### src/rtl/axi_lite_master_if.sv
// AXI4-Lite five-channel bundle between a single-beat master and a register slave.
// The master modport drives request channels; the slave modport drives ready/response.
interface axi_lite_master_if #(
   parameter int ADDR_WIDTH = 32,
   parameter int DATA_WIDTH = 32,
   parameter int STRB_WIDTH = DATA_WIDTH / 8
);
   logic                  awvalid;
   logic [ADDR_WIDTH-1:0] awaddr;
   logic                  awready;
   logic                  wvalid;
   logic [DATA_WIDTH-1:0] wdata;
   logic [STRB_WIDTH-1:0] wstrb;
   logic                  wready;
   logic                  bready;
   logic [1:0]            bresp;
   logic                  bvalid;
   logic                  arvalid;
   logic [ADDR_WIDTH-1:0] araddr;
   logic                  arready;
   logic                  rready;
   logic                  rvalid;
   logic [DATA_WIDTH-1:0] rdata;
   logic [1:0]            rresp;

   modport master (
      output awvalid, awaddr, input awready,
      output wvalid, wdata, wstrb, input wready,
      output bready, input bresp, bvalid,
      output arvalid, araddr, input arready,
      output rready, input rvalid, rdata, rresp
   );

   modport slave (
      input awvalid, awaddr, output awready,
      input wvalid, wdata, wstrb, output wready,
      input bready, output bresp, bvalid,
      input arvalid, araddr, output arready,
      input rready, output rvalid, rdata, rresp
   );
endinterface

### src/rtl/axi_lite_master.sv
// Single-outstanding AXI4-Lite master: host command in, one AXI read or write out,
// response (or watchdog abort) back through a valid/ready port.
//
// state   | meaning
// IDLE    | cmd_ready high, waiting for a host command
// WR_REQ  | awvalid/wvalid presented, each dropped after its own handshake
// WR_RESP | bready high, watchdog running
// RD_REQ  | arvalid presented until arready
// RD_RESP | rready high, watchdog running
// RSP     | rsp_valid high, waiting for rsp_ready
module axi_lite_master #(
   parameter int ADDR_WIDTH     = 32,
   parameter int DATA_WIDTH     = 32,
   parameter int STRB_WIDTH     = DATA_WIDTH / 8,
   parameter int TIMEOUT_CYCLES = 256
) (
   input  logic                  aclk,
   input  logic                  arst,
   input  logic                  cmd_valid,
   output logic                  cmd_ready,
   input  logic                  cmd_write,
   input  logic [ADDR_WIDTH-1:0] cmd_addr,
   input  logic [DATA_WIDTH-1:0] cmd_wdata,
   input  logic [STRB_WIDTH-1:0] cmd_wstrb,
   output logic                  rsp_valid,
   input  logic                  rsp_ready,
   output logic [DATA_WIDTH-1:0] rsp_rdata,
   output logic [1:0]            rsp_resp,
   output logic                  rsp_timeout,
   axi_lite_master_if.master     axi
);
   localparam int CNT_W = $clog2(TIMEOUT_CYCLES);
   localparam logic [CNT_W-1:0] CNT_LAST = CNT_W'(TIMEOUT_CYCLES - 1);

   typedef enum logic [2:0] {IDLE, WR_REQ, WR_RESP, RD_REQ, RD_RESP, RSP} state_t;

   state_t                state;
   logic [CNT_W-1:0]      wd_cnt;
   logic                  aw_done;
   logic                  w_done;
   logic                  awvalid_q;
   logic                  wvalid_q;
   logic                  arvalid_q;
   logic                  bready_q;
   logic                  rready_q;
   logic [ADDR_WIDTH-1:0] awaddr_q;
   logic [ADDR_WIDTH-1:0] araddr_q;
   logic [DATA_WIDTH-1:0] wdata_q;
   logic [STRB_WIDTH-1:0] wstrb_q;
   logic                  aw_fire;
   logic                  w_fire;

   assign aw_fire = awvalid_q & axi.awready;
   assign w_fire  = wvalid_q & axi.wready;

   // Gated by arst so every output reads 0 while reset is held.
   assign cmd_ready = (state == IDLE) && !arst;

   assign axi.awvalid = awvalid_q;
   assign axi.awaddr  = awaddr_q;
   assign axi.wvalid  = wvalid_q;
   assign axi.wdata   = wdata_q;
   assign axi.wstrb   = wstrb_q;
   assign axi.bready  = bready_q;
   assign axi.arvalid = arvalid_q;
   assign axi.araddr  = araddr_q;
   assign axi.rready  = rready_q;

   always_ff @(posedge aclk or posedge arst) begin
      if (arst) begin
         state       <= IDLE;
         wd_cnt      <= '0;
         aw_done     <= 1'b0;
         w_done      <= 1'b0;
         awvalid_q   <= 1'b0;
         wvalid_q    <= 1'b0;
         arvalid_q   <= 1'b0;
         bready_q    <= 1'b0;
         rready_q    <= 1'b0;
         awaddr_q    <= '0;
         araddr_q    <= '0;
         wdata_q     <= '0;
         wstrb_q     <= '0;
         rsp_valid   <= 1'b0;
         rsp_rdata   <= '0;
         rsp_resp    <= 2'b00;
         rsp_timeout <= 1'b0;
      end else begin
         case (state)
            IDLE: begin
               if (cmd_valid) begin
                  if (cmd_write) begin
                     awaddr_q  <= cmd_addr;
                     wdata_q   <= cmd_wdata;
                     wstrb_q   <= cmd_wstrb;
                     awvalid_q <= 1'b1;
                     wvalid_q  <= 1'b1;
                     aw_done   <= 1'b0;
                     w_done    <= 1'b0;
                     state     <= WR_REQ;
                  end else begin
                     araddr_q  <= cmd_addr;
                     arvalid_q <= 1'b1;
                     state     <= RD_REQ;
                  end
               end
            end
            WR_REQ: begin
               if (aw_fire) begin
                  awvalid_q <= 1'b0;
                  aw_done   <= 1'b1;
               end
               if (w_fire) begin
                  wvalid_q <= 1'b0;
                  w_done   <= 1'b1;
               end
               // Covers one channel finishing earlier as well as both in the same cycle.
               if ((aw_done || aw_fire) && (w_done || w_fire)) begin
                  bready_q <= 1'b1;
                  wd_cnt   <= '0;
                  state    <= WR_RESP;
               end
            end
            WR_RESP: begin
               if (axi.bvalid) begin
                  rsp_resp    <= axi.bresp;
                  rsp_rdata   <= '0;
                  rsp_timeout <= 1'b0;
                  bready_q    <= 1'b0;
                  rsp_valid   <= 1'b1;
                  state       <= RSP;
               end else if (wd_cnt == CNT_LAST) begin
                  rsp_resp    <= 2'b10;
                  rsp_rdata   <= '0;
                  rsp_timeout <= 1'b1;
                  bready_q    <= 1'b0;
                  rsp_valid   <= 1'b1;
                  state       <= RSP;
               end else begin
                  wd_cnt <= wd_cnt + CNT_W'(1);
               end
            end
            RD_REQ: begin
               if (axi.arready) begin
                  arvalid_q <= 1'b0;
                  rready_q  <= 1'b1;
                  wd_cnt    <= '0;
                  state     <= RD_RESP;
               end
            end
            RD_RESP: begin
               if (axi.rvalid) begin
                  rsp_resp    <= axi.rresp;
                  rsp_rdata   <= axi.rdata;
                  rsp_timeout <= 1'b0;
                  rready_q    <= 1'b0;
                  rsp_valid   <= 1'b1;
                  state       <= RSP;
               end else if (wd_cnt == CNT_LAST) begin
                  rsp_resp    <= 2'b10;
                  rsp_rdata   <= '0;
                  rsp_timeout <= 1'b1;
                  rready_q    <= 1'b0;
                  rsp_valid   <= 1'b1;
                  state       <= RSP;
               end else begin
                  wd_cnt <= wd_cnt + CNT_W'(1);
               end
            end
            RSP: begin
               if (rsp_ready) begin
                  rsp_valid <= 1'b0;
                  state     <= IDLE;
               end
            end
            default: state <= IDLE;
         endcase
      end
   end
endmodule

### src/flat_wrapper.sv
// flat-port wrapper written by rule: the top's interface ports become plain ports
module axi_lite_master_flat 
#(
   parameter int ADDR_WIDTH     = 32,
   parameter int DATA_WIDTH     = 32,
   parameter int STRB_WIDTH     = DATA_WIDTH / 8,
   parameter int TIMEOUT_CYCLES = 256
)
  (aclk, arst, cmd_valid, cmd_ready, cmd_write, cmd_addr, cmd_wdata, cmd_wstrb, rsp_valid, rsp_ready, rsp_rdata, rsp_resp, rsp_timeout, axi_awvalid, axi_awaddr, axi_awready, axi_wvalid, axi_wdata, axi_wstrb, axi_wready, axi_bready, axi_bresp, axi_bvalid, axi_arvalid, axi_araddr, axi_arready, axi_rready, axi_rvalid, axi_rdata, axi_rresp);
  axi_lite_master_if #(.ADDR_WIDTH(ADDR_WIDTH), .DATA_WIDTH(DATA_WIDTH), .STRB_WIDTH(STRB_WIDTH)) axi_i ();
  input  logic aclk;
  input  logic arst;
  input  logic cmd_valid;
  output logic cmd_ready;
  input  logic cmd_write;
  input  logic [ADDR_WIDTH-1:0] cmd_addr;
  input  logic [DATA_WIDTH-1:0] cmd_wdata;
  input  logic [STRB_WIDTH-1:0] cmd_wstrb;
  output logic rsp_valid;
  input  logic rsp_ready;
  output logic [DATA_WIDTH-1:0] rsp_rdata;
  output logic [1:0] rsp_resp;
  output logic rsp_timeout;
  output wire logic [$bits(axi_i.awvalid)-1:0] axi_awvalid;
  output wire logic [$bits(axi_i.awaddr)-1:0] axi_awaddr;
  input wire logic [$bits(axi_i.awready)-1:0] axi_awready;
  output wire logic [$bits(axi_i.wvalid)-1:0] axi_wvalid;
  output wire logic [$bits(axi_i.wdata)-1:0] axi_wdata;
  output wire logic [$bits(axi_i.wstrb)-1:0] axi_wstrb;
  input wire logic [$bits(axi_i.wready)-1:0] axi_wready;
  output wire logic [$bits(axi_i.bready)-1:0] axi_bready;
  input wire logic [$bits(axi_i.bresp)-1:0] axi_bresp;
  input wire logic [$bits(axi_i.bvalid)-1:0] axi_bvalid;
  output wire logic [$bits(axi_i.arvalid)-1:0] axi_arvalid;
  output wire logic [$bits(axi_i.araddr)-1:0] axi_araddr;
  input wire logic [$bits(axi_i.arready)-1:0] axi_arready;
  output wire logic [$bits(axi_i.rready)-1:0] axi_rready;
  input wire logic [$bits(axi_i.rvalid)-1:0] axi_rvalid;
  input wire logic [$bits(axi_i.rdata)-1:0] axi_rdata;
  input wire logic [$bits(axi_i.rresp)-1:0] axi_rresp;
  assign axi_awvalid = axi_i.awvalid;
  assign axi_awaddr = axi_i.awaddr;
  assign axi_i.awready = axi_awready;
  assign axi_wvalid = axi_i.wvalid;
  assign axi_wdata = axi_i.wdata;
  assign axi_wstrb = axi_i.wstrb;
  assign axi_i.wready = axi_wready;
  assign axi_bready = axi_i.bready;
  assign axi_i.bresp = axi_bresp;
  assign axi_i.bvalid = axi_bvalid;
  assign axi_arvalid = axi_i.arvalid;
  assign axi_araddr = axi_i.araddr;
  assign axi_i.arready = axi_arready;
  assign axi_rready = axi_i.rready;
  assign axi_i.rvalid = axi_rvalid;
  assign axi_i.rdata = axi_rdata;
  assign axi_i.rresp = axi_rresp;
  axi_lite_master #(.ADDR_WIDTH(ADDR_WIDTH), .DATA_WIDTH(DATA_WIDTH), .STRB_WIDTH(STRB_WIDTH), .TIMEOUT_CYCLES(TIMEOUT_CYCLES)) u_core (.aclk(aclk), .arst(arst), .cmd_valid(cmd_valid), .cmd_ready(cmd_ready), .cmd_write(cmd_write), .cmd_addr(cmd_addr), .cmd_wdata(cmd_wdata), .cmd_wstrb(cmd_wstrb), .rsp_valid(rsp_valid), .rsp_ready(rsp_ready), .rsp_rdata(rsp_rdata), .rsp_resp(rsp_resp), .rsp_timeout(rsp_timeout), .axi(axi_i));
endmodule
### config.mk
export PLATFORM = asap7
export DESIGN_NAME = axi_lite_master_flat
export DESIGN_NICKNAME = d
export VERILOG_FILES = /design/src/rtl/axi_lite_master_if.sv /design/src/rtl/axi_lite_master.sv /design/src/flat_wrapper.sv
export SDC_FILE = /design/constraint.sdc
export NUM_CORES = 1
export LEC_CHECK = 0
export BUFFER_PORTS_ARGS = -buffer_cell BUFx2_ASAP7_75t_R
export CORE_AREA = 1.2 1.2 15.7 15.9
export CORNER = TC
export DETAILED_ROUTE_END_ITERATION = 8
export DIE_AREA = 0 0 16.9 17.1
export GPL_TIMING_DRIVEN = 0
export PLACE_DENSITY = 0.8
export SYNTH_ARGS = -nofsm -noshare
export SYNTH_HDL_FRONTEND = slang
export SYNTH_SLANG_ARGS = --single-unit
export TNS_END_PERCENT = 10
### constraint.sdc
# times in ps, capacitances in fF
create_clock -name aclk -period 660 [get_ports aclk]
set_input_delay 99 -clock aclk [delete_from_list [all_inputs] [get_ports aclk]]
set_output_delay 99 -clock aclk [all_outputs]
set_load 1 [all_outputs]
==> results of run 1 <==
## path summary, 6_finish.rpt
path / slack [ps] / end
max in group asynchronous: 520 / u_core.axi.awaddr[2]
min in group aclk: 36 / u_core.axi.wdata[4]
worst max-delay path: 271 / cmd_ready
worst min-delay path: 32 / u_core.axi.bready
worst min register to register: 60 / u_core.rsp_timeout
worst max register to register: 355 / u_core.axi.awaddr[11]
## flip-flops by register name, summed over array words and instances, names as in the netlist
signal,count
u_core.rsp_valid,1
u_core.axi.wdata,32
u_core.axi.rready,1
u_core.axi.araddr,32
u_core.axi.wstrb,4
u_core.axi.arvalid,1
u_core.rsp_resp,2
u_core.axi.bready,1
u_core.aw_done,1
u_core.axi.awvalid,1
u_core.state,3
u_core.axi.wvalid,1
u_core.rsp_rdata,32
u_core.w_done,1
u_core.axi.awaddr,32
u_core.rsp_timeout,1
u_core.wd_cnt,8
## power by group through the flow
| stage | Combinational (mW) | Sequential [mW] | Clock [mW] |
|---|---|---|---|
| 2_1_floorplan | 0.476 | 0.496 | 0 |
| 3_3_place_gp | 0.665 | 0.500 | 0 |
| 3_5_place_dp | 0.673 | 0.499 | 0 |
| 4_1_cts | 0.677 | 0.492 | 0.254 |
| 5_1_grt | 0.709 | 0.498 | 0.263 |
| 6_report | 0.673 | 0.492 | 0.252 |
## critical path, delay by kind of cell (launching register included)
kind	cells	cell delay (ps)
buffers and inverters	4	107
DFF	1	56
and+or+nand+nor	2	41
## through the flow
stage,power [mW],std cells,worst slack [ps]
finish,1.42,1236,271
floorplan,0.972,841,143
CTS,1.42,1236,269
detailed placement,1.17,1204,343
global route,1.47,1236,257
global placement,1.17,1201,12.2
## cells by family after synthesis
| kind of cell | Yosys count | synth area share |
|---|---|---|
| AO/OA/AOI/OAI | 279 | 0.282 |
| XOR/XNOR | 1 | 0.00157 |
| other | 1 | 0.000427 |
| flip-flops | 154 | 0.571 |
| buffers and inverters | 204 | 0.102 |
| AND/OR/NAND/NOR | 49 | 0.0433 |
## cell type report
type,instances,share of cell area
Buffer,46,0.0259
Tap cell,106,0.0225
Inverter,158,0.0506
Sequential cell,154,0.425
Clock buffer,22,0.0306
Multi-Input combinational cell,329,0.243
Timing Repair Buffer,257,0.143
Tie cell,154,0.0490
Clock inverter,10,0.0101
## cells in the final DEF, fill, tap and decap left out, types with 5 or more instances in the layout
cell	instances
OR3x1_ASAP7_75t_R	8
NAND2x1_ASAP7_75t_R	10
OR2x2_ASAP7_75t_R	9
OAI21x1_ASAP7_75t_R	5
BUFx2_ASAP7_75t_R	297
AOI21x1_ASAP7_75t_R	5
BUFx10_ASAP7_75t_R	18
INVx1_ASAP7_75t_R	157
OA31x2_ASAP7_75t_R	5
AO21x1_ASAP7_75t_R	105
OA21x2_ASAP7_75t_R	110
DFFASRHQNx1_ASAP7_75t_R	154
AND3x1_ASAP7_75t_R	7
NOR2x1_ASAP7_75t_R	7
TIEHIx1_ASAP7_75t_R	154
AO32x1_ASAP7_75t_R	36
## metal layers
layer | share of wire | vias to the layer above
M7 | 0 | -
M6 | 0 | 0
M5 | 0.055 | 0
M4 | 0.15 | 145
M3 | 0.45 | 619
M2 | 0.34 | 4298
M1 | - | 2971
==> results.md, run 1 <==
- Count of port buffers added during placement: 254
- WL M2: 874 microns
- Area after DPL: 132 sq um
- Post-route cell area: 137 sq um
- Fmax: 2570 MHz
- Clock power frac: 0.178
- Slowest cell on the critical path: DFFASRHQNx1_ASAP7_75t_R
- M2 usage in global routing: 0.230
- Library cell with the largest summed area after synthesis: DFFASRHQNx1_ASAP7_75t_R
- Startpoint of the worst setup timing path: u_core.state[0]
- Global-route M4 utilization: 0.0567
- M3 layer wire length in the routed design: 1140 microns
- Max-capacitance violation count: 0
- Outcome: finished, final reports clean
- Data required, critical path: 561 ps
- Proportion of layout cells with a drive suffix above 1: 0.415
- Number of hold buffers added after cts: 0
- Share of total power consumed by net switching: 0.330
- H-tree lvl count: 4
- Pin count of the biggest net entering global routing: 54
- Average detailed-routed wire length per instance: 2.06 microns
- Number of pins with negative max-slew slack in the final report: 0
- Ranking of synthesized cells by instance count: INVx1_ASAP7_75t_R, DFFASRHQNx1_ASAP7_75t_R, OA21x2_ASAP7_75t_R
- GRT Max-Usage Layer: M2
- CTS tree: done
- Final core utilization: 0.666
- Initial core utilization: 0.496
- Antenna Cells: 0
- Number of setup buffers added after CTS: 0
- Total M4 wirelength after detailed routing: 387 microns
- Final Skew: 5.30 ps
- Post-synthesis to final-layout area growth: 34.3%
- Avg Cell Area, Syn: 0.149 sq um
- Overall die width: 16.9 microns
- Number of global-route vias before repair: 7461
- Maximum net fanout on the critical path: 10
- Setup repair after global routing missed its margin: false
- Clock latency of the later-clocked register in the worst-skew pair: 83 ps
- Clock edge transition at the registers on the reported setup and hold paths: 16 ps
- Top flip-flop cell by instance count after synthesis: DFFASRHQNx1_ASAP7_75t_R
- Reg power frac: 0.347
- CP Launch Type: flip-flop
- Routed via count divided by cell count: 6.50
- HP Class: in -> async
- Die area: 289 sq um
- Multi-input gate area in the final layout: 33.4 sq um
- Setup Crit Path Kind: reg -> out
- Final Cycle Share: 0.589
- Count of endpoints failing hold in the final timing report: 0
- Post-synthesis async set-or-reset flop share: 1.00
- Combinational fraction of design power: 0.475
- Worst path cell trace: BUFx3 > BUFx2 > INVx1 > OR2x2 > NOR2x1 > BUFx2
- Register bit total from synthesis: 154
- Core Area: 206 sq um
- Internal power: 0.949 mW
- Synthesized cell area: 102 sq um
- Worst VDD drop: 0.00295 V
- Reg2reg start: u_core.state[2]
- Row Count: 53
- Number of buffers created by CTS: 17
- Transition time at the pin with the least slew margin: 99.1 ps
- Worst Path Arrival: 290 ps
- Setup TNS: 0 ps
- Total I/O pin count: 256
- GRT Overall Usage: 0.106
- Proportion of netlist area held by the largest area contributor: 0.571
- # resized after CTS: 0
- Number of DRC violations after detailed-routing iteration 0: 168
- Final RePlAce weighted congestion: 0.548
- Reg2Reg Depth: 6
- Final number of setup-violating endpoints: 0
- Total via count in the routed design: 8033
- Seq/Total Area, Yosys: 0.571
- Wire length reported by the detailed router: 2550 microns
- DPL Wire Length: 2010 microns
- Power density of the placed cells: 10300 nW/um^2
- First-pass detailed-route iteration total: 4
- Switching Power: 0.467 mW
- Min Clock Period, post-route: 389 ps
- Total number of yosys warnings: 1
- Unique masters post-synth: 32
- Biggest area contributors in the synthesized netlist: DFFASRHQNx1_ASAP7_75t_R, OA21x2_ASAP7_75t_R, AO21x1_ASAP7_75t_R
- Maximum root-to-sink buffer count: 2
- Leak pwr: 91.4 nW
- Number of filler cells placed in the layout: 1093
- Kind of end point of the critical path: primary output
- Crit path largest cell delay: 56 ps
- Global route overflow: 0
- Synth Instances: 688
- Hold slack final: 31.9 ps
- DRC violations left: 0
- Count leader, synth: INVx1_ASAP7_75t_R
- Layout Nets: 1231
- Worst relative slew slack: 0.690
- Buffer cell driving the clock tree root: BUFx4_ASAP7_75t_R
- Sinks on the clock net: 154
- GR Util M3: 0.196
- Floorplan die height: 17.1 microns
- Number of nets still failing antenna checks after routing: 0
- Reg area: 58.4 sq um
- Wire length of the first global-routing pass: 3930 microns
- Most Frequent Cell on Critical Path: BUFx2_ASAP7_75t_R
Note: power is estimated with default switching activity, not from simulation.
==> inputs of run 2 (changes only) <==
clock period = 395 ps   (was 660 ps; I/O delays follow)
==> run 2 against run 1 <==
Worst hold slack lost 26 ps. Via count grew 8.2%. Count of clock-buffer cells in the layout grew 1. Critical path type unchanged. Critical endpoint unchanged.
==> results.md, run 2 (synthesis gave the netlist of run 1 again) <==
- WL M2: 907 microns (+3.8%)
- M3 layer wire length in the routed design: 1320 microns (+15%)
- Die area: 289 sq um (unchanged)
- Most common cell after layout, fill and taps aside: BUFx2_ASAP7_75t_R
- Total I/O pin count: 256 (unchanged)
- GRT Max-Usage Layer: M2
- Row Count: 53 (unchanged)
- Post-route total power: 2.40 mW (+69%)
- Place WS: 93.3 ps (-250 ps)
- Crit path setup slack, layout: 45.3 ps (-226 ps)
- Number of pins with negative max-slew slack in the final report: 0 (unchanged)
- Number of buffers created by CTS: 17 (unchanged)
- CTS tree: done
- Final number of setup-violating endpoints: 0 (unchanged)
- Internal power: 1.61 mW (+69%)
- Share of total power consumed by net switching: 0.329 (-0.00106)
- Final Skew: 5.69 ps (+0.397 ps)
- Max-capacitance violation count: 0 (unchanged)
- DPL Wire Length: 2030 microns (+1.1%)
- Worst relative slew slack: 0.568 (-0.122)
- Count of placed standard cells including taps: 1203 (-0.083%)
- Most frequent cells in the layout: BUFx2_ASAP7_75t_R, INVx1_ASAP7_75t_R, DFFASRHQNx1_ASAP7_75t_R, TIEHIx1_ASAP7_75t_R, OA21x2_ASAP7_75t_R
- Data required, critical path: 336 ps (-225 ps)
- Final instance count without filler cells: 1334 (+7.9%)
- Layout Nets: 1331 (+8.1%)
- Post-route cell area: 144 sq um (+4.9%)
- Proportion of layout cells with a drive suffix above 1: 0.462 (+0.0467)
- Floorplan die height: 17.1 microns (unchanged)
- Worst VDD drop: 0.00465 V (+58%)
- Initial core utilization: 0.496 (unchanged)
- Global route overflow: 0 (unchanged)
- Maximum net fanout on the critical path: 10 (unchanged)
- Multi-input gate area in the final layout: 33.4 sq um (unchanged)
- Routed via count divided by cell count: 6.51 (+0.21%)
- Average detailed-routed wire length per instance: 2.06 microns (+0.19%)
- Clock power frac: 0.175 (-0.003)
- Reg area: 58.4 sq um (unchanged)
- DRC violations left: 0 (unchanged)
- Outcome: finished, final reports clean
- Number of nets still failing antenna checks after routing: 0 (unchanged)
- Global-route M4 utilization: 0.0566 (-0.000136)
- Setup TNS: 0 ps (unchanged)
- Min Clock Period, post-route: 350 ps
- Final RePlAce weighted congestion: 0.556 (+1.6%)
- Buffer cell driving the clock tree root: BUFx4_ASAP7_75t_R
- Power density of the placed cells: 16600 nW/um^2 (+61%)
- Core Area: 206 sq um (unchanged)
- Clock latency of the later-clocked register in the worst-skew pair: 83 ps (about the same)
- Maximum root-to-sink buffer count: 2 (unchanged)
- Worst Path Arrival: 290 ps (about the same)
- M2 usage in global routing: 0.242 (+0.0112)
- Number of global-route vias before repair: 8052 (+7.9%)
- Clock edge transition at the registers on the reported setup and hold paths: 17 ps (about the same)
- H-tree lvl count: 4 (unchanged)
- Fmax: 2860 MHz
- Count of port buffers added during placement: 254 (unchanged)
- Number of DRC violations after detailed-routing iteration 0: 128 (-24%)
- Combinational fraction of design power: 0.480 (+0.005)
- First-pass detailed-route iteration total: 5 (+1)
- Number of filler cells placed in the layout: 988 (-9.6%)
- Pin count of the biggest net entering global routing: 56 (+3.7%)
- Wire length reported by the detailed router: 2750 microns (+8.1%)
- Reg power frac: 0.344 (-0.003)
- Count of endpoints failing hold in the final timing report: 0 (unchanged)
- Setup repair after global routing missed its margin: false
- Sinks on the clock net: 154 (unchanged)
- CP Launch Type: flip-flop
- GR Util M3: 0.226 (+0.0297)
- Overall die width: 16.9 microns (unchanged)
- Worst reg2reg setup slack: 85 ps (-270 ps)
- Switching Power: 0.788 mW (+69%)
- Antenna Cells: 0 (unchanged)
- Total via count in the routed design: 8688 (+8.2%)
- Post-synthesis to final-layout area growth: 40.9%
- Final Cycle Share: 0.885
- Wire length of the first global-routing pass: 4230 microns (+7.7%)
- GRT Overall Usage: 0.114 (+0.00776)
- Leak pwr: 97.8 nW (+7.0%)
- Kind of end point of the critical path: primary output
- Setup Crit Path Kind: reg -> out
- Area after DPL: 132 sq um (-0.24%)
- Total M4 wirelength after detailed routing: 418 microns (+8.0%)
- HP Class: in -> reg
- Transition time at the pin with the least slew margin: 138 ps (+39.1 ps)
## run 2: changes by cell type in the layout (fill, tap and decap cells not counted), sizes merged
cell and delta:
BUF +101, CKINVDC -1, INV -2
## run 2: critical path, stage by stage, from the launching register on
cell                     delay [ps]
DFFASRHQNx1_ASAP7_75t_R          57
BUFx3_ASAP7_75t_R                28
BUFx2_ASAP7_75t_R                35
INVx1_ASAP7_75t_R                24
OR2x2_ASAP7_75t_R                30
NOR2x1_ASAP7_75t_R               11
BUFx2_ASAP7_75t_R                20
## run 2: power by group through the flow
stage          Clock (mW)  Sequential, mW  Combinational [mW]
6_report            0.420           0.825                1.15
5_1_grt             0.437           0.835                1.21
4_1_cts             0.422           0.825                1.15
3_5_place_dp            0           0.835                1.13
3_3_place_gp            0           0.832                1.11
2_1_floorplan           0           0.826               0.795
## run 2: layout make-up
| cell class | count | share of cell area |
|---|---|---|
| timing repair buffer | 357 | 0.186 |
| inverter | 158 | 0.0482 |
| buffer | 46 | 0.0247 |
| clock inverter | 7 | 0.00586 |
| tap | 106 | 0.0214 |
| multi-input combinational | 329 | 0.232 |
| clock buffer | 23 | 0.0309 |
| sequential | 154 | 0.405 |
| tie | 154 | 0.0467 |
## run 2: metrics by stage
stage          hold slack, ps  utilization
5_1_grt                  1.09        0.699
3_5_place_dp             62.5        0.638
4_1_cts                 0.213        0.698
3_3_place_gp             60.3        0.633
6_report                 5.75        0.699
2_1_floorplan            57.6            -
## run 2: path summary, 6_finish.rpt
check | startpoint | to | depth (start not counted)
hold reg to reg | u_core.rsp_timeout | u_core.rsp_timeout | 1
max in group asynchronous | arst | u_core.axi.wdata[14] | 3
hold / removal | axi_awready | u_core.axi.awvalid | 3
min in group asynchronous | arst | u_core.state[0] | 2
setup reg to reg | u_core.state[2] | u_core.axi.awaddr[8] | 6
setup / recovery | u_core.state[0] | cmd_ready | 6
## run 2: routing by layer
| layer | share of wire | up-vias |
|---|---|---|
| M5 | 0.041 | 2 |
| M6 | 0 | 0 |
| M4 | 0.15 | 130 |
| M3 | 0.48 | 774 |
| M1 | - | 3169 |
| M2 | 0.33 | 4613 |
| M7 | 0 | - |
## run 2: repair_timing
action,4_1_cts,5_1_grt
hold buffers,97,4
gates resized for setup,0,0
hold endpoints to repair,122,6
setup buffers,0,0
==> inputs of run 3 (changes only) <==
ABC_AREA = 1   (was not set)
CORE_AREA = 1.2 1.2 15.9 16.1   (was 1.2 1.2 15.7 15.9)
DIE_AREA = 0 0 17.1 17.3   (was 0 0 16.9 17.1)
==> run 3 against run 2 <==
Clock skew fell by 0.72 ps. Synthesized area increased by 3.3%. Global-route usage shrank 0.63 points. Clock power down 4%. Setup slack got worse by 24 ps. Cell count increased by 0.60%. Die area grew 2.4%. Sequential share of layout area down 0.39 points. Largest cell class unchanged. Maximum frequency fell by 6.4%. Via count shrank 2.6%. Critical path depth is 2 higher.
==> results.md, run 3 <==
- Post-synthesis to final-layout area growth: 37.7%
- Area after DPL: 136 sq um (+3.0%)
- H-tree lvl count: 4 (unchanged)
- Sinks on the clock net: 154 (unchanged)
- Most common cell after layout, fill and taps aside: BUFx2_ASAP7_75t_R
- Reg area: 58.4 sq um (unchanged)
- Leak pwr: 101 nW (+3.7%)
- Worst Path Arrival: 314 ps (+24 ps)
- Total number of yosys warnings: 1 (unchanged)
- Most frequent cells in the layout: BUFx2_ASAP7_75t_R, INVx1_ASAP7_75t_R, DFFASRHQNx1_ASAP7_75t_R, TIEHIx1_ASAP7_75t_R, AO21x1_ASAP7_75t_R
- Min Clock Period, post-route: 373 ps (+23.8 ps)
- Number of DRC violations after detailed-routing iteration 0: 133 (+3.9%)
- Clock edge transition at the registers on the reported setup and hold paths: 18 ps (about the same)
- Max-capacitance violation count: 0 (unchanged)
- Post-route cell area: 146 sq um (+0.98%)
- Slowest cell on the critical path: BUFx24_ASAP7_75t_R
- Synthesized cell area: 106 sq um (+3.3%)
- WL M2: 878 microns (-3.2%)
- Final number of setup-violating endpoints: 0 (unchanged)
- Final RePlAce weighted congestion: 0.544 (-2.3%)
- Initial core utilization: 0.495 (about the same)
- First-pass detailed-route iteration total: 4 (-1)
- Worst relative slew slack: 0.728 (+0.159)
- Biggest area contributors in the synthesized netlist: DFFASRHQNx1_ASAP7_75t_R, AO21x1_ASAP7_75t_R, INVx1_ASAP7_75t_R
- Worst path cell trace: BUFx2 > BUFx2 > INVx4 > BUFx24 > BUFx24 > BUFx24 > AND2x2 > BUFx2
- Synth Instances: 726 (+5.5%)
- Core Area: 213 sq um (+3.4%)
- Proportion of layout cells with a drive suffix above 1: 0.356 (-0.106)
- Seq/Total Area, Yosys: 0.552 (-0.0183)
- Worst VDD drop: 0.00538 V (+16%)
- CP Launch Type: input pin
- Outcome: finished, final reports clean
- Wire length of the first global-routing pass: 4110 microns (-2.9%)
- Number of buffers created by CTS: 17 (unchanged)
- Cell family with the largest share of critical-path delay: buffers and inverters
- DRC violations left: 0 (unchanged)
- Number of global-route vias before repair: 8010 (-0.52%)
- Wire length reported by the detailed router: 2630 microns (-4.5%)
- Row Count: 54 (+1.9%)
- Pin count of the biggest net entering global routing: 62 (+11%)
- Place WS: 69.2 ps (-24.1 ps)
- Final Skew: 4.97 ps (-0.722 ps)
- Clock latency of the later-clocked register in the worst-skew pair: 83 ps (about the same)
- Global route overflow: 0 (unchanged)
- Number of nets still failing antenna checks after routing: 0 (unchanged)
- Kind of end point of the critical path: primary output
- GRT Overall Usage: 0.107 (-0.00635)
- Crit path setup slack, layout: 21.5 ps (-23.8 ps)
- Setup repair after global routing missed its margin: false
- # resized after CTS: 0 (unchanged)
- Floorplan die height: 17.3 microns (+1.2%)
- Fmax: 2680 MHz (-6.4%)
- M3 layer wire length in the routed design: 1200 microns (-8.8%)
- Avg Cell Area, Syn: 0.146 sq um (-2.1%)
- Total via count in the routed design: 8464 (-2.6%)
- Routed via count divided by cell count: 6.31 (-3.2%)
- Multi-input gate area in the final layout: 35.3 sq um (+5.5%)
- Post-synthesis async set-or-reset flop share: 1.00 (unchanged)
- Overall die width: 17.1 microns (+1.2%)
- Number of pins with negative max-slew slack in the final report: 0 (unchanged)
- DPL Wire Length: 1960 microns (-3.6%)
- Antenna Cells: 0 (unchanged)
- Register bit total from synthesis: 154 (unchanged)
- Average detailed-routed wire length per instance: 1.96 microns (-5.0%)
- Hold slack final: 5.96 ps (+0.212 ps)
- HP Class: in -> reg
- Unique masters post-synth: 32 (unchanged)
- Number of filler cells placed in the layout: 1084 (+9.7%)
- Top flip-flop cell by instance count after synthesis: DFFASRHQNx1_ASAP7_75t_R
- Crit path largest cell delay: 44 ps (-13 ps)
- Final Cycle Share: 0.945 (+0.0602)
- Buffer cell driving the clock tree root: BUFx4_ASAP7_75t_R
- Library cell with the largest summed area after synthesis: DFFASRHQNx1_ASAP7_75t_R
- Power density of the placed cells: 15600 nW/um^2 (-6.2%)
- Count leader, synth: INVx1_ASAP7_75t_R
- Count of port buffers added during placement: 255 (+0.39%)
- Die area: 296 sq um (+2.4%)
- Total M4 wirelength after detailed routing: 438 microns (+4.8%)
- Number of buffers and inverters on the critical path: 7 (+3)
- Proportion of netlist area held by the largest area contributor: 0.552 (-0.0183)
- Setup Crit Path Kind: in -> out
- Count of endpoints failing hold in the final timing report: 0 (unchanged)
- CTS tree: done
- Maximum root-to-sink buffer count: 2 (unchanged)
- Data required, critical path: 336 ps (about the same)
- Total I/O pin count: 256 (unchanged)
- Layout Nets: 1336 (+0.38%)
- Transition time at the pin with the least slew margin: 87.2 ps (-51.0 ps)
- Maximum net fanout on the critical path: 61 (+51)
- Ranking of synthesized cells by instance count: INVx1_ASAP7_75t_R, DFFASRHQNx1_ASAP7_75t_R, AO21x1_ASAP7_75t_R
## run 3: cell types whose count changed in the layout (fill, tap and decap cells not counted), sizes merged, moves of 4 or more
cell   previous run  this run
NAND2            10        26
OR2               9         0
AND2              3         8
OA31              5         0
AO32             36        32
OAI21             5        28
AND3              7        73
INV             164       180
NOR2              7        54
OR3               8         3
BUF             426       387
OA21            110         6
## run 3: tightest hold or removal path, stage by stage
cell and delay, ps:
BUFx2_ASAP7_75t_R 15, AND3x1_ASAP7_75t_R 14, AO21x1_ASAP7_75t_R 17
## run 3: per-stage QoR
| step | cells | util | setup TNS, ps | total power [mW] |
|---|---|---|---|---|
| global placement | 1242 | 0.629 | -22.4 | 1.85 |
| global route | 1342 | 0.683 | 0 | 2.36 |
| finish | 1342 | 0.683 | 0 | 2.27 |
| detailed placement | 1245 | 0.635 | 0 | 1.86 |
| floorplan | 879 | - | 0 | 1.52 |
| CTS | 1342 | 0.683 | 0 | 2.28 |
## run 3: final cells by class
class,count,share of cell area
buffer,42,0.0290
clock buffer,20,0.0262
clock inverter,11,0.0102
inverter,171,0.0534
multi-input combinational,357,0.242
sequential,154,0.401
tap,108,0.0216
tie,154,0.0463
timing repair buffer,325,0.170
## run 3: report_power, final
group	switching, mW	internal (mW)	total, mW
Sequential	0.0955	0.725	0.821
Combinational	0.545	0.499	1.04
Clock	0.191	0.214	0.405
## run 3: timing repair
action	CTS	global route
endpoints found under the setup margin	1	0
hold buffers	67	0
endpoints found under the hold margin	67	0
setup buffers	0	0
## run 3: metal layers
metal	share of wire	track usage
M2	0.33	0.233
M3	0.46	0.200
M4	0.17	0.0645
M5	0.043	0.0341
M6	0	0
M7	0	0
## run 3: cell families (layout without fill, tap and decap cells)
group	count (synthesis)	count (layout)	share of synthesized area
AOI/OAI and AO/OA	184	184	0.173
xor gates and xnor gates	3	3	0.00455
buffers and inverters	214	569	0.114
DFF	154	154	0.552
other	1	154	0.000414
and+or+nand+nor	170	170	0.156
## run 3: final timing paths
path	from	end	slack (ps)	cells after the start
min	cmd_wdata[13]	u_core.axi.wdata[13]	6	3
max reg2reg	u_core.state[1]	u_core.axi.awaddr[18]	94	8
min in group asynchronous	arst	u_core.rsp_rdata[30]	16	4
max	arst	cmd_ready	22	8
max in group asynchronous	arst	u_core.axi.wdata[22]	240	6
min reg2reg	u_core.axi.awvalid	u_core.axi.awvalid	56	1
